### config.mk
export PLATFORM = ihp-sg13g2
export DESIGN_NAME = ram_event_arbiter
export DESIGN_NICKNAME = d
export VERILOG_FILES = /design/src/rtl/ram_event_arbiter.sv
export SDC_FILE = /design/constraint.sdc
export NUM_CORES = 1
export LEC_CHECK = 0
export BUFFER_PORTS_ARGS = -buffer_cell sg13g2_buf_2
export CORE_ASPECT_RATIO = 1.75
export CORE_UTILIZATION = 32
export DETAILED_ROUTE_END_ITERATION = 16
export PLACE_DENSITY = 0.61
export SLEW_MARGIN = 20
export SYNTH_ARGS = -nofsm -noshare
export SYNTH_HDL_FRONTEND = slang
export SYNTH_SLANG_ARGS = --single-unit
export TNS_END_PERCENT = 30
### constraint.sdc
create_clock -name clk -period 1.57 [get_ports clk]
set_input_delay 0.157 -clock clk [delete_from_list [all_inputs] [get_ports clk]]
set_output_delay 0.157 -clock clk [all_outputs]
set_load 0.01 [all_outputs]
### src/rtl/ram_event_arbiter.sv
// -----------------------------------------------------------------------------
// ram_event_arbiter
//
// Two show-ahead event FIFOs share the single HPS to-RAM event channel.
// The arbiter works one packet at a time. Once a source is granted, all of its
// words pass through before another source can be chosen. A packet is one
// header word followed by N payload words. The header must have [31:28] equal
// to MARKER and [15:0] = N with N <= MAX_LEN.
//
// When the head word of the chosen source is not a valid header, the arbiter
// pops that single word and counts an error. This lets upstream framing
// recover one word at a time.
//
// Ports
//   clk, reset               system clock; synchronous active-high reset
//   src0_data/empty/ack      source-0 FIFO head word, empty flag, pop strobe
//   src1_data/empty/ack      source-1 FIFO head word, empty flag, pop strobe
//   out_data/empty, out_ack  show-ahead view presented to the HPS, HPS pop
//   ctrl_enable              0 = start no new packets
//   hps_ctrl                 [0] clear counters, [1] mask src0,
//                            [2] mask src1, [3] fixed priority for src0
//   fpga_status              [1:0] grant (01 src0, 10 src1), [2] busy,
//                            [15:8] err_cnt, [31:16] pkt_cnt (registered)
// -----------------------------------------------------------------------------
module ram_event_arbiter #(
    parameter int unsigned MAX_LEN = 1023,
    parameter logic [3:0]  MARKER  = 4'hE
) (
    input  logic        clk,
    input  logic        reset,

    input  logic [31:0] src0_data,
    input  logic        src0_empty,
    output logic        src0_ack,

    input  logic [31:0] src1_data,
    input  logic        src1_empty,
    output logic        src1_ack,

    output logic [31:0] out_data,
    output logic        out_empty,
    input  logic        out_ack,

    input  logic        ctrl_enable,
    input  logic [31:0] hps_ctrl,
    output logic [31:0] fpga_status
);

    typedef enum logic [1:0] {
        ST_IDLE = 2'd0,
        ST_LOCK = 2'd1,
        ST_DROP = 2'd2
    } state_t;

    state_t      state_q, state_d;
    logic        sel_q, sel_d;          // source owning the current LOCK/DROP
    logic        rr_ptr_q, rr_ptr_d;    // round-robin start point
    logic [16:0] remaining_q, remaining_d;
    logic [7:0]  err_cnt_q, err_cnt_d;
    logic [15:0] pkt_cnt_q, pkt_cnt_d;
    logic [31:0] status_q, status_d;

    logic        err_inc;
    logic        pkt_inc;
    logic        accept;
    logic        pick;
    logic        any_eligible;
    logic [1:0]  grant;
    logic        busy;

    // Per-source views, indexed by source number.
    logic [31:0] src_data [2];
    logic [1:0]  src_empty;
    logic [1:0]  src_mask;
    logic [1:0]  sel_onehot;
    logic [1:0]  eligible;
    logic [1:0]  hdr_ok;
    logic [1:0]  src_ack;

    assign src_data[0] = src0_data;
    assign src_data[1] = src1_data;
    assign src_empty   = {src1_empty, src0_empty};
    assign src_mask    = {hps_ctrl[2], hps_ctrl[1]};
    assign sel_onehot  = {sel_q, ~sel_q};

    // Upper control bits are reserved.
    logic unused_hps_bits;
    assign unused_hps_bits = ^hps_ctrl[31:4];

    genvar gi;
    generate
        for (gi = 0; gi < 2; gi++) begin : g_src
            assign eligible[gi] = ~src_empty[gi] & ~src_mask[gi] & ctrl_enable;

            // Bits [27:16] of a header carry no meaning for framing.
            assign hdr_ok[gi] = (src_data[gi][31:28] == MARKER) &&
                                ({16'd0, src_data[gi][15:0]} <= MAX_LEN);

            // The owner pops on HPS pops while it locks the channel. It pops
            // exactly once, without an HPS pop, when its head word is dropped.
            always_comb begin
                src_ack[gi] = 1'b0;
                if (sel_onehot[gi]) begin
                    if (state_q == ST_LOCK) begin
                        src_ack[gi] = out_ack & ~src_empty[gi];
                    end else if (state_q == ST_DROP) begin
                        src_ack[gi] = 1'b1;
                    end
                end
            end
        end
    endgenerate

    assign src0_ack = src_ack[0];
    assign src1_ack = src_ack[1];

    // Output pass-through only while a packet holds the channel.
    assign out_data  = (state_q == ST_LOCK) ? src_data[sel_q] : 32'd0;
    assign out_empty = (state_q == ST_LOCK) ? src_empty[sel_q] : 1'b1;
    assign accept    = out_ack & ~out_empty;

    // Selection. Fixed priority and a round-robin pointer at src0 both mean
    // "src0 if eligible, otherwise src1". A pointer at src1 means the reverse.
    assign any_eligible = |eligible;
    assign pick = (hps_ctrl[3] || !rr_ptr_q) ? ~eligible[0] : eligible[1];

    // Next-state logic.
    always_comb begin
        state_d     = state_q;
        sel_d       = sel_q;
        rr_ptr_d    = rr_ptr_q;
        remaining_d = remaining_q;
        err_inc     = 1'b0;
        pkt_inc     = 1'b0;

        case (state_q)
            ST_IDLE: begin
                if (any_eligible) begin
                    sel_d = pick;
                    if (hdr_ok[pick]) begin
                        state_d     = ST_LOCK;
                        remaining_d = {1'b0, src_data[pick][15:0]} + 17'd1;
                    end else begin
                        state_d = ST_DROP;
                    end
                end
            end

            ST_LOCK: begin
                if (accept) begin
                    remaining_d = remaining_q - 17'd1;
                    if (remaining_q == 17'd1) begin
                        state_d  = ST_IDLE;
                        pkt_inc  = 1'b1;
                        rr_ptr_d = ~sel_q;
                    end
                end
            end

            ST_DROP: begin
                err_inc = 1'b1;
                state_d = ST_IDLE;
            end

            default: begin
                state_d = ST_IDLE;
            end
        endcase
    end

    // Counters. A clear request has priority over any increment in the same
    // cycle.
    always_comb begin
        err_cnt_d = err_cnt_q;
        pkt_cnt_d = pkt_cnt_q;
        if (hps_ctrl[0]) begin
            err_cnt_d = 8'd0;
            pkt_cnt_d = 16'd0;
        end else begin
            if (err_inc && (err_cnt_q != 8'hFF)) begin
                err_cnt_d = err_cnt_q + 8'd1;
            end
            if (pkt_inc) begin
                pkt_cnt_d = pkt_cnt_q + 16'd1;
            end
        end
    end

    // Status snapshot. It lags the internal state by one cycle.
    assign busy  = (state_q == ST_LOCK);
    assign grant = busy ? (sel_q ? 2'b10 : 2'b01) : 2'b00;

    always_comb begin
        status_d = {pkt_cnt_q, err_cnt_q, 5'd0, busy, grant};
    end

    assign fpga_status = status_q;

    always_ff @(posedge clk) begin
        if (reset) begin
            state_q     <= ST_IDLE;
            sel_q       <= 1'b0;
            rr_ptr_q    <= 1'b0;
            remaining_q <= 17'd0;
            err_cnt_q   <= 8'd0;
            pkt_cnt_q   <= 16'd0;
            status_q    <= 32'd0;
        end else begin
            state_q     <= state_d;
            sel_q       <= sel_d;
            rr_ptr_q    <= rr_ptr_d;
            remaining_q <= remaining_d;
            err_cnt_q   <= err_cnt_d;
            pkt_cnt_q   <= pkt_cnt_d;
            status_q    <= status_d;
        end
    end

endmodule

==> results.py, run 1 <==
metrics = {
    "clock_tree": {
        "numCtsBuffers": 17,
        "hold_buffers": 0,
        "cts_sinks": 72,
        "clk_pin_slew_ns": 0.03,
        "cts_buffer_depth": 2,
        "clk_latency_ns": 0.29,
        "h-tree-depth": 4,
        "cts_tree": "built",
        "root_buffer": "buf_8",
    },
    "timing": {
        "tightest_slew_ns": 0.297,
        "slew_headroom_pct": 88.2,
        "skew_ns": 0.00561,
        "drv_fanout": 1,
        "setup_slack_ns": 0.0303,
        "rsz0062_at_grt": "true",
        "fin_crit_ns": 1.54,
        "period_share_pct": 98.1,
        "setup-tns-final_ns": 0,
        "maxSlewViolCount": 0,
        "setup_violations": 0,
        "hold_viol_final": 0,
        "max_freq_ghz": 0.649,
    },
    "run": {
        "max_cap_violations": 0,
    },
    "grt": {
        "grt_max_degree": 17,
        "grt_pass1_wl_mm": 28.1,
        "antenna_found_initial": 0,
        "grtUsageTotal_pct": 6.56,
        "grt_overflow": 0,
        "grt_pass1_vias": 4438,
    },
    "critical_path": {
        "worstSetupPathType": "flip-flop to flip-flop",
        "crit_path_end_kind": "flip-flop",
        "arrival_ns": 1.70,
        "cp_max_fo": 7,
        "r2r_start": "remaining_q[9]$_SDFFE_PP0P_",
        "rr_endpoint": "pkt_cnt_q[10]$_SDFFE_PP0P_",
        "r2r_slack_ns": 0.03,
        "start_kind": "flip-flop",
        "endpoint": "pkt_cnt_q[10]$_SDFFE_PP0P_",
        "critPathLaunch": "remaining_q[9]$_SDFFE_PP0P_",
        "reg2reg_depth": 8,
        "worstPathRequired_ns": 1.73,
    },
    "die": {
        "tap_cells": 0,
        "start_util_pct": 32.9,
        "row_count": 54,
        "die_area_um2": 37500,
        "die_x_um": 154,
        "num_io_pins": 169,
        "core_um2": 24200,
        "die_height_um": 244,
    },
    "place": {
        "port_buffers": 135,
        "gp_congestion": 0.618,
        "pre_cts_ws_ns": -0.0307,
        "hpwl_mm": 14.7,
        "placed_cells": 779,
    },
    "yosys": {
        "synth_cells": 544,
        "synth_seq_cells": 72,
        "yosysWarnings": 1,
        "yosysSeqAreaShare_pct": 44.4,
        "synth_area_um2": 7950,
        "avgSynthCellArea_um2": 14.6,
        "synth_cell_types": 34,
    },
    "routing": {
        "wl_metal3_mm": 7.97,
        "wl_mm": 17.7,
        "dr.max_layer_used": "Metal4",
        "vias": 4237,
        "ant_nets": 0,
        "drc": 0,
        "routed-wl-metal4_um": 245,
        "routed_via_density": 5.20,
        "wl_per_cell_um": 21.7,
        "wirelength_metal2_mm": 9.45,
        "drtPass1Iterations": 4,
        "drt_iter0_drc": 157,
    },
    "min_path": {
        "hp-class": "input port to flip-flop",
        "worstHoldPathCells": 2,
        "hold_start": "reset",
    },
    "power": {
        "total_power_mw": 4.95,
        "leakage_nw": 884,
        "ir_drop_v": 0.0158,
        "power.density_nw_per_um2": 455,
    },
    "finish": {
        "fill_cells": 1508,
        "area_growth_pct": 36.8,
        "final_cell_mix": "buf_2, nand2_1, tiehi",
        "antenna_cells": 0,
        "drive_gt1_share_pct": 23.3,
        "nets": 911,
        "finalNonFillerCells": 815,
        "final_common_cell": "buf_2",
    },
    "run_status": {
        "status": "finished with violations",
        "violations": "max-fanout violations",
    },
}
-- how the worst min path moves through the flow --
stage / end / slack [ns]
2_1_floorplan: fpga_status[31]$_SDFF_PP0_ / 0.27
3_3_place_gp: fpga_status[31]$_SDFF_PP0_ / 0.28
3_5_place_dp: fpga_status[31]$_SDFF_PP0_ / 0.28
4_1_cts: fpga_status[25]$_SDFF_PP0_ / 0.03
5_1_grt: fpga_status[31]$_SDFF_PP0_ / 0.04
6_report: fpga_status[25]$_SDFF_PP0_ / 0.04
-- cell usage after synthesis (all sizes together) --
library cell | number | area, um^2
nand2 | 94 | 682
inv | 7 | 38.1
and4 | 6 | 90.7
nand4 | 11 | 120
a21oi | 52 | 472
dfrbpq | 72 | 3530
a22oi | 5 | 54.2
a221oi | 1 | 14.5
or3 | 1 | 12.7
nand2b | 7 | 63.5
tiehi | 1 | 7.26
nor3 | 18 | 163
nor4 | 11 | 131
and3 | 8 | 102
and2 | 10 | 90.7
nand3b | 4 | 50.8
or4 | 1 | 14.5
nand3 | 12 | 109
xnor2 | 17 | 247
buf | 38 | 314
tielo | 1 | 7.26
nor2b | 33 | 299
a21o | 3 | 38.1
mux2 | 8 | 145
xor2 | 27 | 392
or2 | 9 | 85.3
nor2 | 63 | 464
o21ai | 24 | 218
-- report_power, final --
group          internal [mW]  total [mW]  switching (mW)
registers               2.49        2.50         0.00359
logic                  0.128       0.301           0.173
clock network           1.54        2.16           0.619
-- per-layer routing --
metal / vias up / track usage (%)
Metal5: - / 0
Metal4: 0 / 0
Metal3: 59 / 10.4
Metal2: 1849 / 16.6
Metal1: 2329 / -
-- metrics by stage --
step / hold WS [ns] / util [%] / area [um^2]
floorplan: 0.267 / - / 8500
global placement: 0.276 / 41.0 / 9920
detailed placement: 0.277 / 41.0 / 9920
CTS: 0.0255 / 44.3 / 10700
global route: 0.0426 / 45.0 / 10900
finish: 0.0379 / 45.0 / 10900
-- worst max-delay path: stages (launching register included) --
cell	delay, ns
dfrbpq_1	0.18
or2_1	0.14
or4_1	0.23
nor4_2	0.18
and4_2	0.28
buf_8	0.10
nand3_1	0.09
xor2_1	0.12
nor2_1	0.08
-- flip-flops by register name (all words and copies together), names as in the netlist --
register and cells:
rr_ptr_q 1, fpga_status 27, sel_q 1, remaining_q 17
err_cnt_q 8, state_q 2, pkt_cnt_q 16
-- cell families (layout without fill, tap and decap cells) --
family	Yosys count	count (layout)	synth area share, %
DFF	72	72	44.4
other	2	77	0.183
xor gates and xnor gates	44	44	8.03
muxes	8	8	1.83
AOI/OAI and AO/OA	85	85	10.0
and+or+nand+nor	288	288	31.2
buffers and inverters	45	241	4.43
-- cell type report --
class / count / area, um^2 / area share, %
Multi-Input combinational cell: 425 / 4090 / 37.6
Sequential cell: 72 / 3530 / 32.5
Timing Repair Buffer: 209 / 1870 / 17.1
Clock buffer: 17 / 749 / 6.89
Tie cell: 77 / 559 / 5.14
Clock inverter: 8 / 43.5 / 0.400
Inverter: 7 / 38.1 / 0.350
-- repair_timing --
action                     4_1_cts  5_1_grt
setup buffers                    0       11
gates resized for setup          2       23
setup endpoints to repair        8       45
pin swaps                        0        7
No activity file was read; power rests on OpenSTA's default activity.
==> run 2, diff against run 1 <==
--- a/config.mk
+++ b/config.mk
@@ -10,4 +10,5 @@
 export CORE_UTILIZATION = 32
 export DETAILED_ROUTE_END_ITERATION = 16
+export MAX_ROUTING_LAYER = Metal4
 export PLACE_DENSITY = 0.61
 export SLEW_MARGIN = 20
==> constraint.sdc (replaced) <==
create_clock -name clk -period 1.57 [get_ports clk]
set_input_delay 0.471 -clock clk [delete_from_list [all_inputs] [get_ports clk]]
set_output_delay 0.471 -clock clk [all_outputs]
set_load 0.01 [all_outputs]
==> run 2 against run 1 <==
Net effect: the run still ends with max-fanout violations unresolved; clock skew is 0.0053 ns higher; design area increased by 5.1%; critical endpoint unchanged; clock power is essentially flat; clock-buffer cell count stayed put; critical path type unchanged; global-route usage up 2.9 points.
==> results.py, run 2 (synthesis gave the netlist of run 1 again) <==
metrics = {
    "timing": {
        "setup_slack_ns": 0.0466,
        "period_share_pct": 97.0,
        "hold_viol_final": 0,
        "rsz0062_at_grt": "true",
        "maxSlewViolCount": 0,
        "setup-tns-final_ns": 0,
        "setup_violations": 0,
        "slew_headroom_pct": 89.9,
        "tightest_slew_ns": 0.252,
        "fin_crit_ns": 1.52,
        "max_freq_ghz": 0.656,
        "drv_fanout": 1,
        "skew_ns": 0.0109,
    },
    "routing": {
        "wl_per_cell_um": 21.9,
        "vias": 4398,
        "wl_metal3_mm": 8.30,
        "ant_nets": 0,
        "routed_via_density": 5.18,
        "routed-wl-metal4_um": 450,
        "wirelength_metal2_mm": 9.86,
        "drt_iter0_drc": 239,
        "wl_mm": 18.6,
        "drc": 0,
        "drtPass1Iterations": 4,
    },
    "clock_tree": {
        "clk_pin_slew_ns": 0.03,
        "cts_buffer_depth": 2,
        "clk_latency_ns": 0.30,
        "cts_tree": "built",
        "cts_sinks": 72,
        "numCtsBuffers": 17,
        "root_buffer": "buf_8",
        "h-tree-depth": 4,
    },
    "critical_path": {
        "critPathLaunch": "remaining_q[5]$_SDFFE_PP0P_",
        "worstSetupPathType": "flip-flop to flip-flop",
        "r2r_start": "remaining_q[5]$_SDFFE_PP0P_",
        "path_cells": "nor3_2 > nand4_1 > nor4_2 > and4_2 > buf_1 > nand3_1 > xor2_1 > nor2_1",
        "arrival_ns": 1.70,
        "start_kind": "flip-flop",
        "crit_path_end_kind": "flip-flop",
        "slowest_delay_ns": 0.30,
        "reg2reg_depth": 8,
        "r2r_slack_ns": 0.05,
        "cp_max_fo": 8,
        "rr_endpoint": "pkt_cnt_q[10]$_SDFFE_PP0P_",
        "worstPathRequired_ns": 1.74,
        "cpMaxStageDelayCell": "and4_2",
    },
    "finish": {
        "fill_cells": 1500,
        "drive_gt1_share_pct": 25.8,
        "final_cell_mix": "buf_2, nand2_1, buf_1",
        "nets": 945,
        "largest_register_ffs": 27,
        "antenna_cells": 0,
        "final_area_um2": 11400,
        "area_growth_pct": 43.8,
        "final_common_cell": "buf_2",
        "finalNonFillerCells": 849,
    },
    "die": {
        "num_io_pins": 169,
        "core_um2": 24200,
        "die_height_um": 244,
        "start_util_pct": 32.9,
        "tap_cells": 0,
        "die_x_um": 154,
        "die_area_um2": 37500,
        "row_count": 54,
    },
    "run_status": {
        "violations": "max-fanout violations",
        "status": "finished with violations",
    },
    "grt": {
        "antenna_found_initial": 0,
        "grtUsagemetal3_pct": 10.6,
        "grtUsagemetal4_pct": 0,
        "grt_use_metal2_pct": 17.5,
        "grtUsageTotal_pct": 9.47,
        "grt_pass1_vias": 4617,
        "gr-max-usage-layer": "Metal2",
        "grt_overflow": 0,
        "grt_max_degree": 17,
        "grt_pass1_wl_mm": 29.3,
    },
    "power": {
        "ir_drop_v": 0.00785,
        "pwr-share-clk_pct": 43.1,
        "power.density_nw_per_um2": 440,
        "p_int_mw": 4.20,
        "switching_share_pct": 16.4,
        "switchingPower_uw": 823,
        "power_frac_seq_pct": 49.7,
        "pwr-share-comb_pct": 7.2,
        "leakage_nw": 858,
        "total_power_mw": 5.03,
    },
    "place": {
        "placedInstanceArea_um2": 10200,
        "placed_cells": 813,
        "gp_congestion": 0.758,
        "port_buffers": 135,
        "pre_cts_ws_ns": -0.244,
        "hpwl_mm": 15.3,
    },
    "min_path": {
        "holdPathEnd": "fpga_status[24]$_SDFF_PP0_",
        "hp-class": "flip-flop to flip-flop",
        "worstHoldPathCells": 1,
        "hold_start": "pkt_cnt_q[8]$_SDFFE_PP0P_",
    },
    "run": {
        "max_cap_violations": 0,
    },
}
## run 2: cell type report
| cell class | instances | area (um^2) | share of cell area [%] |
|---|---|---|---|
| clock buffers | 17 | 749 | 6.55 |
| clock inverters | 8 | 43.5 | 0.381 |
| inverters | 7 | 50.8 | 0.444 |
| multi-input cells | 425 | 4200 | 36.7 |
| flip-flops and latches | 72 | 3540 | 30.9 |
| tie cells | 77 | 559 | 4.89 |
| repair buffers | 243 | 2290 | 20.1 |
## run 2: timing repair
item,CTS,global route
hold buffers,0,0
resized for setup,21,44
setup buffers,2,9
setup endpoints to repair,30,56
pin swaps,0,11
cloned,0,0
## run 2: power by group through the flow
stage                     sequential (mW)  combinational (mW)  clock (mW)
after global placement               2.52               0.306           0
final                                2.50               0.363        2.16
after floorplan                      2.52               0.162           0
after detailed placement             2.52               0.313           0
after global routing                 2.50               0.401        2.29
after CTS                            2.50               0.325        2.21
## run 2: worst max path at each step
| stage | cells after the start | slack (ns) | to |
|---|---|---|---|
| after floorplan | 8 | -0.08 | pkt_cnt_q[8]$_SDFFE_PP0P_ |
| after global placement | 9 | -0.21 | remaining_q[0]$_SDFFE_PP0P_ |
| after detailed placement | 9 | -0.24 | remaining_q[0]$_SDFFE_PP0P_ |
| after CTS | 7 | -0.01 | out_data[4] |
| after global routing | 8 | -0.04 | pkt_cnt_q[10]$_SDFFE_PP0P_ |
| final | 8 | 0.05 | pkt_cnt_q[10]$_SDFFE_PP0P_ |
## run 2: per-layer routing
metal   share of wire, %  vias to the layer above
Metal5                 0                        -
Metal4               2.4                        0
Metal3                45                       65
Metal2                53                     1926
Metal1                 -                     2407
## run 2: stage by stage
step / hold WS [ns] / util, %
after floorplan: 0.267 / -
after global placement: 0.277 / 42.2
after detailed placement: 0.285 / 42.2
after CTS: 0.298 / 45.8
after global routing: 0.310 / 47.2
final: 0.295 / 47.2
## run 2: critical path, delay by kind of cell (launching register included)
kind / cells / cell delay [ns]
and+or+nand+nor: 6 / 0.98
DFF: 1 / 0.21
xor gates and xnor gates: 1 / 0.13
buffers and inverters: 1 / 0.10
==> run 3, diff against run 2 <==
- CORE_UTILIZATION: 32 -> 38
- PLACE_DENSITY: 0.61 -> 0.69
- SETUP_SLACK_MARGIN: unset -> 0.1
==> run 3 against run 2 <==
Net effect: the flow still finishes with violations (max-fanout violations); final cell count grew 0.59%; global-route usage grew 1.5 points; largest cell class unchanged; largest power group unchanged; hold slack lost 0.0051 ns; die area shrank 13%; flip-flop and latch count is the same; clock power is essentially flat; via count grew 3.6%; routed wire length grew 4.4%; critical path type unchanged; first-iteration DRC count grew 6.7%; non-clock buffer count grew 5; maximum frequency grew 2.1%; design area grew 6.2%.
==> results.py, run 3 (synthesis gave the netlist of run 1 again) <==
metrics = {
    "run_status": {
        "status": "finished with violations",
        "violations": "max-fanout violations",
    },
    "critical_path": {
        "cp_max_fo": 8,
        "arrival_ns": 1.67,
        "path_cells": "or2_2 > or4_1 > nor4_2 > and4_2 > buf_8 > nand4_1 > xor2_1 > nor2_2",
        "slowest_delay_ns": 0.24,
        "worstPathRequired_ns": 1.75,
        "start_kind": "flip-flop",
        "crit_path_end_kind": "flip-flop",
        "r2r_slack_ns": 0.08,
        "cpMaxStageDelayCell": "and4_2",
        "worstSetupPathType": "flip-flop to flip-flop",
    },
    "timing": {
        "skew_ns": 0.00963,
        "setup-tns-final_ns": 0,
        "hold_viol_final": 0,
        "drv_fanout": 1,
        "setup_violations": 0,
        "hold_slack_ns": 0.290,
        "rsz0062_at_grt": "true",
        "period_share_pct": 95.0,
        "fin_crit_ns": 1.49,
        "max_freq_ghz": 0.670,
        "slew_headroom_pct": 91.6,
        "tightest_slew_ns": 0.210,
        "maxSlewViolCount": 0,
    },
    "finish": {
        "final_cell_mix": "buf_2, buf_1, tiehi",
        "largest_register_ffs": 27,
        "fill_cells": 1124,
        "area_growth_pct": 52.7,
        "drive_gt1_share_pct": 32.7,
        "regArea_um2": 3530,
        "nets": 950,
        "antenna_cells": 0,
        "multi_input_area_um2": 4480,
        "final_common_cell": "buf_2",
    },
    "routing": {
        "wl_per_cell_um": 22.7,
        "ant_nets": 0,
        "drc": 0,
        "wl_mm": 19.4,
        "vias": 4556,
        "routed_via_density": 5.33,
        "drtPass1Iterations": 4,
        "drt_iter0_drc": 255,
    },
    "clock_tree": {
        "clk_pin_slew_ns": 0.03,
        "numCtsBuffers": 17,
        "cts_tree": "built",
        "root_buffer": "buf_8",
        "cts_sinks": 72,
        "cts_buffer_depth": 2,
        "clk_latency_ns": 0.29,
        "h-tree-depth": 4,
    },
    "place": {
        "port_buffers": 135,
        "hpwl_mm": 15.1,
        "gp_congestion": 0.777,
    },
    "power": {
        "switching_share_pct": 16.4,
        "pwr-share-clk_pct": 42.4,
        "switchingPower_uw": 829,
        "power.density_nw_per_um2": 417,
        "p_int_mw": 4.23,
        "leakage_nw": 611,
        "ir_drop_v": 0.0105,
        "power_frac_seq_pct": 49.4,
        "pwr-share-comb_pct": 8.2,
    },
    "grt": {
        "grt_pass1_vias": 4607,
        "grtUsageTotal_pct": 11.0,
        "grt_max_degree": 17,
        "antenna_found_initial": 0,
        "grt_pass1_wl_mm": 29.6,
        "grt_overflow": 0,
    },
    "min_path": {
        "hp-class": "flip-flop to flip-flop",
    },
    "die": {
        "die_height_um": 226,
        "die_x_um": 144,
        "start_util_pct": 38.6,
        "num_io_pins": 169,
        "core_um2": 20600,
        "row_count": 50,
        "die_area_um2": 32700,
        "tap_cells": 0,
    },
    "run": {
        "max_cap_violations": 0,
    },
}
run 3: cell types whose count changed in the layout (fill, tap and decap cells not counted), moves of 11 or more:
| cell | delta |
|---|---|
| buf_16 | +11 |
| a21oi_2 | +20 |
| nand2_2 | +23 |
| nand2_1 | -23 |
| a21oi_1 | -20 |
run 3: final timing paths:
| path | start | endpoint | depth (start not counted) |
|---|---|---|---|
| setup / recovery | remaining_q[10]$_SDFFE_PP0P_ | pkt_cnt_q[8]$_SDFFE_PP0P_ | 8 |
| hold / removal | pkt_cnt_q[11]$_SDFFE_PP0P_ | fpga_status[27]$_SDFF_PP0_ | 1 |
| setup reg to reg | remaining_q[10]$_SDFFE_PP0P_ | pkt_cnt_q[8]$_SDFFE_PP0P_ | 8 |
| hold reg to reg | pkt_cnt_q[11]$_SDFFE_PP0P_ | fpga_status[27]$_SDFF_PP0_ | 1 |
run 3: worst max-delay path, delay by kind of cell, from the launching register on:
kind / cells / cell delay, ns
XOR/XNOR: 1 / 0.14
flip-flops: 1 / 0.20
AND/OR/NAND/NOR: 6 / 0.93
buffers and inverters: 1 / 0.10
run 3: layer usage:
metal | track usage (%) | part of all wire (%) | wire length (um)
Metal4 | 0.226 | 3.4 | 659
Metal2 | 21.4 | 56 | 10800
Metal3 | 11.3 | 41 | 7950
Metal5 | - | 0 | 0
run 3: power by group through the flow:
| stage | combinational, mW | clock [mW] | sequential, mW |
|---|---|---|---|
| after floorplan | 0.162 | 0 | 2.52 |
| after global placement | 0.306 | 0 | 2.52 |
| after detailed placement | 0.316 | 0 | 2.52 |
| after CTS | 0.358 | 2.18 | 2.50 |
| after global routing | 0.455 | 2.26 | 2.50 |
| final | 0.417 | 2.15 | 2.50 |
run 3: what timing repair did:
| item | 4_1_cts | 5_1_grt |
|---|---|---|
| hold buffers | 0 | 0 |
| pin swaps | 6 | 58 |
| gates cloned | 0 | 0 |
| gates resized for setup | 57 | 85 |
| endpoints found under the setup margin | 45 | 65 |
| setup buffers | 11 | 10 |
| hold endpoints to repair | 0 | 0 |
run 3: metrics by stage:
step / power [mW] / instances / instance area [um^2] / util [%] / setup slack [ns]
after floorplan: 2.68 / 619 / 8510 / - / -0.0789
after global placement: 2.82 / 808 / 10200 / 49.7 / -0.203
after detailed placement: 2.83 / 808 / 10200 / 49.7 / -0.219
after CTS: 5.04 / 844 / 11500 / 55.9 / 0.0606
after global routing: 5.21 / 854 / 12100 / 59.0 / -0.00182
final: 5.06 / 854 / 12100 / 59.0 / 0.0782
run 3: area by class of cell:
cell class                 count  area share, %
sequential                    72           29.1
timing repair buffer         248           22.5
clock inverter                 8          0.359
tie                           77           4.60
multi-input combinational    425           36.9
clock buffer                  17           6.17
inverter                       7          0.418
